**config.mk**
```make
export PLATFORM = ihp-sg13g2
export DESIGN_NAME = arm_banked_regfile
export DESIGN_NICKNAME = d
export VERILOG_FILES = /design/src/rtl/arm_banked_regfile.sv
export SDC_FILE = /design/constraint.sdc
export NUM_CORES = 2
export LEC_CHECK = 0
export BUFFER_PORTS_ARGS = -buffer_cell sg13g2_buf_2
export CORE_MARGIN = 20
export CORE_UTILIZATION = 39
export DETAILED_ROUTE_END_ITERATION = 16
export SLEW_MARGIN = 40
export SYNTH_ARGS = -nofsm -noshare
export SYNTH_HDL_FRONTEND = slang
export SYNTH_SLANG_ARGS = --single-unit
```
**constraint.sdc**
```tcl
create_clock -name clock -period 24.6 [get_ports clock]
set_clock_uncertainty 0.2 [all_clocks]
set_input_delay 1.23 -clock clock [delete_from_list [all_inputs] [get_ports clock]]
set_output_delay 1.23 -clock clock [all_outputs]
set_load 0.005 [all_outputs]
```
**src/rtl/arm_banked_regfile.sv**
```systemverilog
// rtl/arm_banked_regfile.sv - ARMv4T banked GPR/CPSR/SPSR file with exception entry (optional ARM_REGFILE_BYPASS_EN)
module arm_banked_regfile #(
  parameter int          DATA_W     = 32,
  parameter logic [4:0]  RESET_MODE = 5'b10011,
  parameter logic [31:0] RESET_PC   = 32'h0
) (
  input  logic              clock,
  input  logic              reset,
  input  logic [3:0]        rd_addr_a,
  input  logic [3:0]        rd_addr_b,
  input  logic [3:0]        rd_addr_c,
  output logic [DATA_W-1:0] rd_data_a,
  output logic [DATA_W-1:0] rd_data_b,
  output logic [DATA_W-1:0] rd_data_c,
  input  logic              rd_user,
  input  logic              wr_en,
  input  logic [3:0]        wr_addr,
  input  logic [DATA_W-1:0] wr_data,
  input  logic              wr_user,
  output logic [DATA_W-1:0] pc_out,
  output logic [31:0]       cpsr_out,
  input  logic              cpsr_wr_en,
  input  logic              spsr_wr_en,
  input  logic [31:0]       psr_wr_data,
  input  logic [3:0]        psr_wr_mask,
  output logic [31:0]       spsr_out,
  input  logic              exc_req,
  input  logic [4:0]        exc_mode,
  input  logic [DATA_W-1:0] exc_lr,
  output logic              exc_ack
);

  localparam logic [4:0] M_USR = 5'b10000;
  localparam logic [4:0] M_FIQ = 5'b10001;
  localparam logic [4:0] M_IRQ = 5'b10010;
  localparam logic [4:0] M_SVC = 5'b10011;
  localparam logic [4:0] M_ABT = 5'b10111;
  localparam logic [4:0] M_UND = 5'b11011;
  localparam logic [4:0] M_SYS = 5'b11111;

  // Physical map: 0-7 shared, 8-14 USR R8-R14, 15-21 FIQ R8-R14,
  // 22/23 IRQ, 24/25 SVC, 26/27 ABT, 28/29 UND R13/R14, 30 = R15.
  logic [DATA_W-1:0] gpr [0:30];
  logic [31:0]       cpsr;
  logic [31:0]       spsr [0:4];

  function automatic logic is_exc_mode(input logic [4:0] m);
    return (m == M_FIQ) || (m == M_IRQ) || (m == M_SVC) || (m == M_ABT) || (m == M_UND);
  endfunction

  function automatic logic is_valid_mode(input logic [4:0] m);
    return is_exc_mode(m) || (m == M_USR) || (m == M_SYS);
  endfunction

  function automatic logic [2:0] spsr_sel(input logic [4:0] m);
    logic [2:0] s;
    case (m)
      M_FIQ:   s = 3'd0;
      M_IRQ:   s = 3'd1;
      M_SVC:   s = 3'd2;
      M_ABT:   s = 3'd3;
      default: s = 3'd4;
    endcase
    return s;
  endfunction

  function automatic logic [4:0] phys_idx(input logic [4:0] mode, input logic [3:0] a,
                                          input logic usr);
    logic [4:0] m;
    logic [4:0] idx;
    m = usr ? M_USR : mode;
    if (a < 4'd8)            idx = {1'b0, a};
    else if (a == 4'd15)     idx = 5'd30;
    else if (m == M_FIQ)     idx = {1'b0, a} + 5'd7;
    else if (a < 4'd13)      idx = {1'b0, a};
    else begin
      case (m)
        M_IRQ:   idx = 5'd22;
        M_SVC:   idx = 5'd24;
        M_ABT:   idx = 5'd26;
        M_UND:   idx = 5'd28;
        default: idx = 5'd13;
      endcase
      if (a == 4'd14) idx = idx + 5'd1;
    end
    return idx;
  endfunction

  logic [4:0]  cur_mode;
  logic        cur_priv;
  logic        cur_has_spsr;
  logic [2:0]  cur_spsr;
  logic        exc_take;
  logic [4:0]  exc_r14;
  logic [4:0]  wr_idx;
  logic [4:0]  idx_a, idx_b, idx_c;
  logic [31:0] cpsr_msr, spsr_msr, cpsr_exc;

  assign cur_mode     = cpsr[4:0];
  assign cur_priv     = is_valid_mode(cur_mode) && (cur_mode != M_USR);
  assign cur_has_spsr = is_exc_mode(cur_mode);
  assign cur_spsr     = spsr_sel(cur_mode);
  assign exc_take     = exc_req && is_exc_mode(exc_mode);
  assign exc_r14      = phys_idx(exc_mode, 4'd14, 1'b0);
  assign wr_idx       = phys_idx(cur_mode, wr_addr, wr_user);
  assign idx_a        = phys_idx(cur_mode, rd_addr_a, rd_user);
  assign idx_b        = phys_idx(cur_mode, rd_addr_b, rd_user);
  assign idx_c        = phys_idx(cur_mode, rd_addr_c, rd_user);

  function automatic logic [DATA_W-1:0] rd_val(input logic [4:0] idx);
`ifdef ARM_REGFILE_BYPASS_EN
    if (exc_take && idx == exc_r14)  return exc_lr;
    else if (wr_en && idx == wr_idx) return wr_data;
    else                             return gpr[idx];
`else
    return gpr[idx];
`endif
  endfunction

  assign rd_data_a = rd_val(idx_a);
  assign rd_data_b = rd_val(idx_b);
  assign rd_data_c = rd_val(idx_c);
  assign pc_out    = gpr[30];
  assign cpsr_out  = cpsr;
  assign spsr_out  = cur_has_spsr ? spsr[cur_spsr] : 32'h0;

  // MSR and exception-entry next values for the PSRs
  always_comb begin
    cpsr_msr = cpsr;
    if (psr_wr_mask[3]) cpsr_msr[31:24] = psr_wr_data[31:24];
    if (psr_wr_mask[0] && cur_priv) begin
      cpsr_msr[7:5] = psr_wr_data[7:5];
      if (is_valid_mode(psr_wr_data[4:0])) cpsr_msr[4:0] = psr_wr_data[4:0];
    end
    spsr_msr = spsr[cur_spsr];
    if (psr_wr_mask[3]) spsr_msr[31:24] = psr_wr_data[31:24];
    if (psr_wr_mask[0]) spsr_msr[7:0]   = psr_wr_data[7:0];
    cpsr_exc = {cpsr[31:8], 1'b1, (exc_mode == M_FIQ) ? 1'b1 : cpsr[6], 1'b0, exc_mode};
  end

  // GPR writes; exception link write is last so it wins a same-register collision
  always_ff @(posedge clock or posedge reset) begin
    if (reset) begin
      for (int i = 0; i < 31; i++) gpr[i] <= '0;
      gpr[30] <= DATA_W'(RESET_PC);
    end else begin
      if (wr_en)    gpr[wr_idx]  <= wr_data;
      if (exc_take) gpr[exc_r14] <= exc_lr;
    end
  end

  // CPSR/SPSR update; exception entry pre-empts MSR on the same edge
  always_ff @(posedge clock or posedge reset) begin
    if (reset) begin
      cpsr <= {24'h0, 1'b1, 1'b1, 1'b0, RESET_MODE};
      for (int i = 0; i < 5; i++) spsr[i] <= '0;
    end else if (exc_take) begin
      cpsr                <= cpsr_exc;
      spsr[spsr_sel(exc_mode)] <= cpsr;
    end else begin
      if (cpsr_wr_en)                 cpsr           <= cpsr_msr;
      if (spsr_wr_en && cur_has_spsr) spsr[cur_spsr] <= spsr_msr;
    end
  end

  // Acknowledge pulse one cycle after each accepted entry
  always_ff @(posedge clock or posedge reset) begin
    if (reset) exc_ack <= 1'b0;
    else       exc_ack <= exc_take;
  end

  logic unused_bits;
  assign unused_bits = &{1'b0, psr_wr_mask[2:1], psr_wr_data[23:8]};

endmodule

```
; After elaboration in Yosys (flattened, before gate mapping)
; Cells that the tools add are included.
[classes]
addsub = 9
order_cmp = 19
eq_ne = 39
mux = 82
bitwise = 8
n_reduce_logical = 32
[ops]
columns = op, count
row1 = $bwmux 992, 2
row2 = $mux 992, 2
row3 = $bmux 32 s5, 3
row4 = $mux 32, 13
row5 = $bwmux 160, 2
row6 = $demux 32 s5, 2
row7 = $mux 160, 2
row8 = $mux 5, 41
row9 = $demux 32 s3, 2
row10 = $eq 5x5->1 const B, 29
row11 = $bmux 32 s3, 1
row12 = $pmux 5 s4, 3
row13 = $mux 8, 5
row14 = $eq 4x4->1 const B, 8
row15 = $lt 4x4->1 const B, 8
row16 = $ge 6x6->1 const B, 5
row17 = $not 5->6, 5
row18 = $add 5x1->5 const B, 5
row19 = $pmux 3 s4, 2
row20 = $add 4x3->5 const B, 4
row21 = $logic_or 1x1->1, 16
row22 = $lt 6x1->1 const B, 2
row23 = $reduce_and 3->1, 3
row24 = $ge 4x4->1 const B, 2
row25 = other kinds (10), 22
[word_totals]
register_bits = 1169
inputBits = 129
out_inout_bits = 193
word_cells = 230

; Logic depth before layout (Yosys ltp)
[depth]
word_depth = 22
mapped_depth = 17
ltp_nobuf = 9

; Least setup slack after synthesis
; OpenSTA, ideal clock, no wires.
[synth_timing]
path_kind = in2out
from = input rd_user
to = output rd_data_c[11]
arrival_ns = 2.822
required_ns = 23.170
setup_slack_ns = 20.348
stages = 16
n_path_buf = 8
path_cell_list = buf_8 > or3_1 > buf_1 > a21o_1 > buf_2 > a221oi_1 > buf_2 > nand2_2 > buf_8 > buf_16 > buf_16 > buf_16 > mux2_1 > a221oi_1 > nand4_1 > and2_1
[synth_via]
elab_chain_cells = 17
elab_cells_between_ends = 21
cone_classes = 1 x add/sub / 5 x eq/ne / 14 x mux / 1 x bitwise
[synth_rtl]
columns = item, line
row1 = from (decl), 15  ; input logic rd_user,
row2 = $mux 5 *, 71  ; m = usr ? M_USR : mode;
row3 = $eq 5x5->1, 77  ; case (m)
row4 = $pmux 5 s4, 77
row5 = $mux 5, 75  ; else if (a < 4'd13) idx = {1'b0, a};
row6 = $mux 5, 74  ; else if (m == M_FIQ) idx = {1'b0, a} + 5'd7;
row7 = $mux 5, 73  ; else if (a == 4'd15) idx = 5'd30;
row8 = $mux 5, 72  ; if (a < 4'd8) idx = {1'b0, a};
row9 = $add 5x1->5, 84  ; if (a == 4'd14) idx = idx + 5'd1;
row10 = $mux 5, 84
row11 = $mux 5, 75
row12 = $mux 5 *, 74
row13 = $mux 5 *, 73
row14 = $mux 5 *, 72
row15 = $not 5->6 (implied by the code) *, 116  ; return gpr[idx];
row16 = $bmux 32 s5 *, 116
row17 = $mux 32 (implied by the code) * (2 in a row), 116
row18 = to (decl), 14  ; output logic [DATA_W-1:0] rd_data_c,
; Every way passes the cells marked *; elsewhere a longest branch is shown, timed or not. The select of a mux whose other input is x is not followed.

; Worst setup path in the final report
[layout_timing]
from = input rd_addr_c[0]
to = output rd_data_c[2]
[layout_via]
elab_chain_cells = 10
elab_cells_between_ends = 14
cone_classes = 1 x add/sub / 2 x order compare / 2 x eq/ne / 8 x mux / 1 x bitwise
[layout_rtl]
columns = item, line
row1 = from (decl), 11  ; input logic [3:0] rd_addr_c,
row2 = "parallel branches: the longest is 5 deep, another holds $lt 4x4->1", -
row3 = $mux 5 *, 72
row4 = $not 5->6 (implied by the code) *, 116
row5 = $bmux 32 s5 *, 116
row6 = $mux 32 (implied by the code) * (2 in a row), 116
; Mark *: on every way between the ends. The select of a mux whose other input is x is not followed.

==> results.json <==
{
  "min_from": "spsr[144]",
  "area_growth_pct": 0.985,
  "setup_viol": 0,
  "htree_levels": 5,
  "final_nets": 7043,
  "synthXorXnorAreaFrac_pct": 0.0202,
  "seqCellArea_um2": 57300,
  "grt_pass1_wl_um": 578000,
  "rr_startpoint": "cpsr_out[1]",
  "worstPathCellList": "buf_2, buf_1, or2_1, or3_1, nand4_1, nand2_1, nand2_1, buf_1, buf_1, nor2_1, a22oi_1, and4_1, nor4_2, buf_2",
  "worst-r2r-cell-count": 14,
  "chipHeight_um": 648,
  "required_ps": 23170,
  "grt-ovfl-total": 0,
  "power.density_nw_per_um2": 49.5,
  "setup_tns_ps": 0,
  "cpMostUsedCell": "buf_1",
  "cts_tree": "done",
  "cts_buffers": 196,
  "wl_per_cell_um": 61.6,
  "synth_cell_types": 40,
  "placed_area_um2": 136000,
  "crit_family": "simple AND/OR/NAND/NOR gates",
  "dpl.hpwl_um": 325000,
  "synth.most_common_cell": "mux2_1",
  "cp-start-kind": "primary input",
  "min_to": "spsr[144]",
  "path_class": "primary input to primary output",
  "layout-drive-gt1-share_pct": 7.75,
  "antenna_found_initial": 13,
  "root_buffer": "buf_16",
  "multiInputGateArea_um2": 68400,
  "rsz0062_at_grt": "no",
  "synth-simple-area-share_pct": 7.62,
  "clkLatencyLatePin_ps": 440,
  "synthTopCellsByArea": "dfrbpq_1 40%, mux2_1 20%, mux4_1 14%",
  "die_w_um": 648,
  "p_leak_uw": 14.9,
  "gp_congestion": 0.566,
  "relSlewSlack_pct": 40.9,
  "dr_total_vias": 59800,
  "syn_inst": 7306,
  "fp-row-count": 160,
  "routed_wl_um": 428000,
  "p_total_uw": 7200,
  "worst_ep_arrival_time_ps": 6450,
  "ys_seq_area_share_pct": 39.8,
  "rrSetupSlack_ps": 20310,
  "syn_area_per_cell_um2": 19.7,
  "io_buffers": 287,
  "ys.flop_type": "dfrbpq_1",
  "synth_compound_area_share_pct": 6.16,
  "clock-sinks": 1169,
  "yosysTopAreaCell": "dfrbpq_1",
  "crit_slowest_cell": "nand4_1",
  "fp.dieArea_um2": 419000,
  "max_freq_ghz": 0.127,
  "synth_commonest_cells": "1601 x mux2_1, 1347 x buf_1, 1169 x dfrbpq_1, 511 x mux4_1, 350 x nor2_1",
  "post-cts-setup-buffer-count": 0,
  "ios": 322,
  "slowest_delay_ps": 1050,
  "vdd.ir_drop.worst_uv": 2460,
  "hold_viol_final": 0,
  "clock_path_buffers": 4,
  "viasPerCell": 8.62,
  "clk_pin_slew_ps": 20,
  "maxCapViolCount": 0,
  "violations": "fanout limit",
  "route.detailed.drc": 0,
  "path_max_fanout": 8,
  "ys_warn_count": 1,
  "post_cts_resized": 0,
  "grt_max_degree": 17,
  "synth_top_area_share_pct": 39.8,
  "fin_crit_ps": 7880,
  "start_util_pct": 39.2,
  "track_usage_pct": 12.7,
  "status": "finished with violations",
  "postCtsHoldBufs": 0,
  "finalInstanceArea_um2": 145000,
  "rr_endpoint": "gpr[610]",
  "ys_ff_latch": 1169,
  "report.final.slew_viol_count": 0,
  "tap_cells": 0,
  "synth_comb_area_leader": "multiplexers",
  "drv_fanout": 3,
  "worstMarginPinSlew_ps": 1480,
  "ant_nets": 0,
  "worstHoldPathCells": 1,
  "syn_area_um2": 144000,
  "min_period_over_period_pct": 32.0,
  "drtIter0Drc": 5406,
  "dr.pass1.iters": 5,
  "grt_pass1_vias": 59000,
  "cp_num_buf_inv": 5,
  "cp-end-kind": "primary output",
  "hold_path_class": "flip-flop to flip-flop",
  "fill_cells": 21500,
  "synth.area.mux_share_pct": 33.7,
  "core_um2": 367000
}
[logic make-up after synthesis]
kind of cell,count (synthesis)
compound gates,841
mux,2112
buf+inv,1920
other cells,1
xor+xnor,2
flops,1169
simple gates,1261
[worst max path at each step]
| stage | start | cells after the start | to | slack [ps] |
|---|---|---|---|---|
| 2_1_floorplan | reset | 1 | cpsr_out[0] | 3400 |
| 3_3_place_gp | rd_addr_c[0] | 14 | rd_data_c[2] | 16880 |
| 3_5_place_dp | rd_addr_c[0] | 14 | rd_data_c[2] | 16870 |
| 4_1_cts | rd_addr_c[0] | 14 | rd_data_c[2] | 16850 |
| 5_1_grt | rd_addr_c[0] | 14 | rd_data_c[2] | 16590 |
| 6_report | rd_addr_c[0] | 14 | rd_data_c[2] | 16720 |
[worst reg2reg max path, delay by kind of cell (launching register included)]
family | cells | stage delay, ps
flops | 1 | 260
simple gates | 5 | 1250
buf+inv | 6 | 1810
mux | 1 | 220
compound gates | 2 | 420
[layout by cell type (no fill, tap or decap), drive strengths merged, types with 48 or more instances in the layout]
cell and instances:
nand2 269, mux2 1601, mux4 511, a21oi 163, or2 51, inv 57, nor3 71, nand2b 79
nand4 61, nor4 53, buf 1470, a22oi 205, nor2b 106, and2 48, dfrbpq 1169, a221oi 143
nor2 359, nand3 106, o21ai 305
[per-stage QoR]
stage	setup slack [ps]	hold WS [ps]	instances	util, %
floorplan	3400	54.5	7321	-
global placement	16880	63.1	6715	37.0
detailed placement	16870	64.1	6716	37.0
CTS	16850	72.7	6928	39.6
global route	16590	76.1	6929	39.6
finish	16720	69.6	6944	39.6
[state kept, by name, indices dropped and copies added, names as in the netlist]
signal,flops
cpsr_out,16
exc_ack,1
gpr,960
pc_out,32
spsr,160
[report_power, final]
part	internal, µW	switching (µW)
clock	1240	646
combinational	902	807
sequential	3240	359
total	5380	1810
[metal layers]
layer	wire length [µm]	global-route usage (%)	share of wire, %
Metal5	5570	0.364	1.3
Metal3	206000	22.3	48
Metal2	181000	26.9	42
Metal4	35600	1.52	8.3
[cell type report]
type	instances	share of cell area, %
Clock inverter	3	0.0162
Inverter	54	0.203
Antenna cell	16	0.0599
Clock buffer	209	6.52
Timing Repair Buffer	1261	6.66
Sequential cell	1169	39.4
Multi-Input combinational cell	4216	47.1
Tie cell	16	0.0799
(Power assumes the default switching activity.)
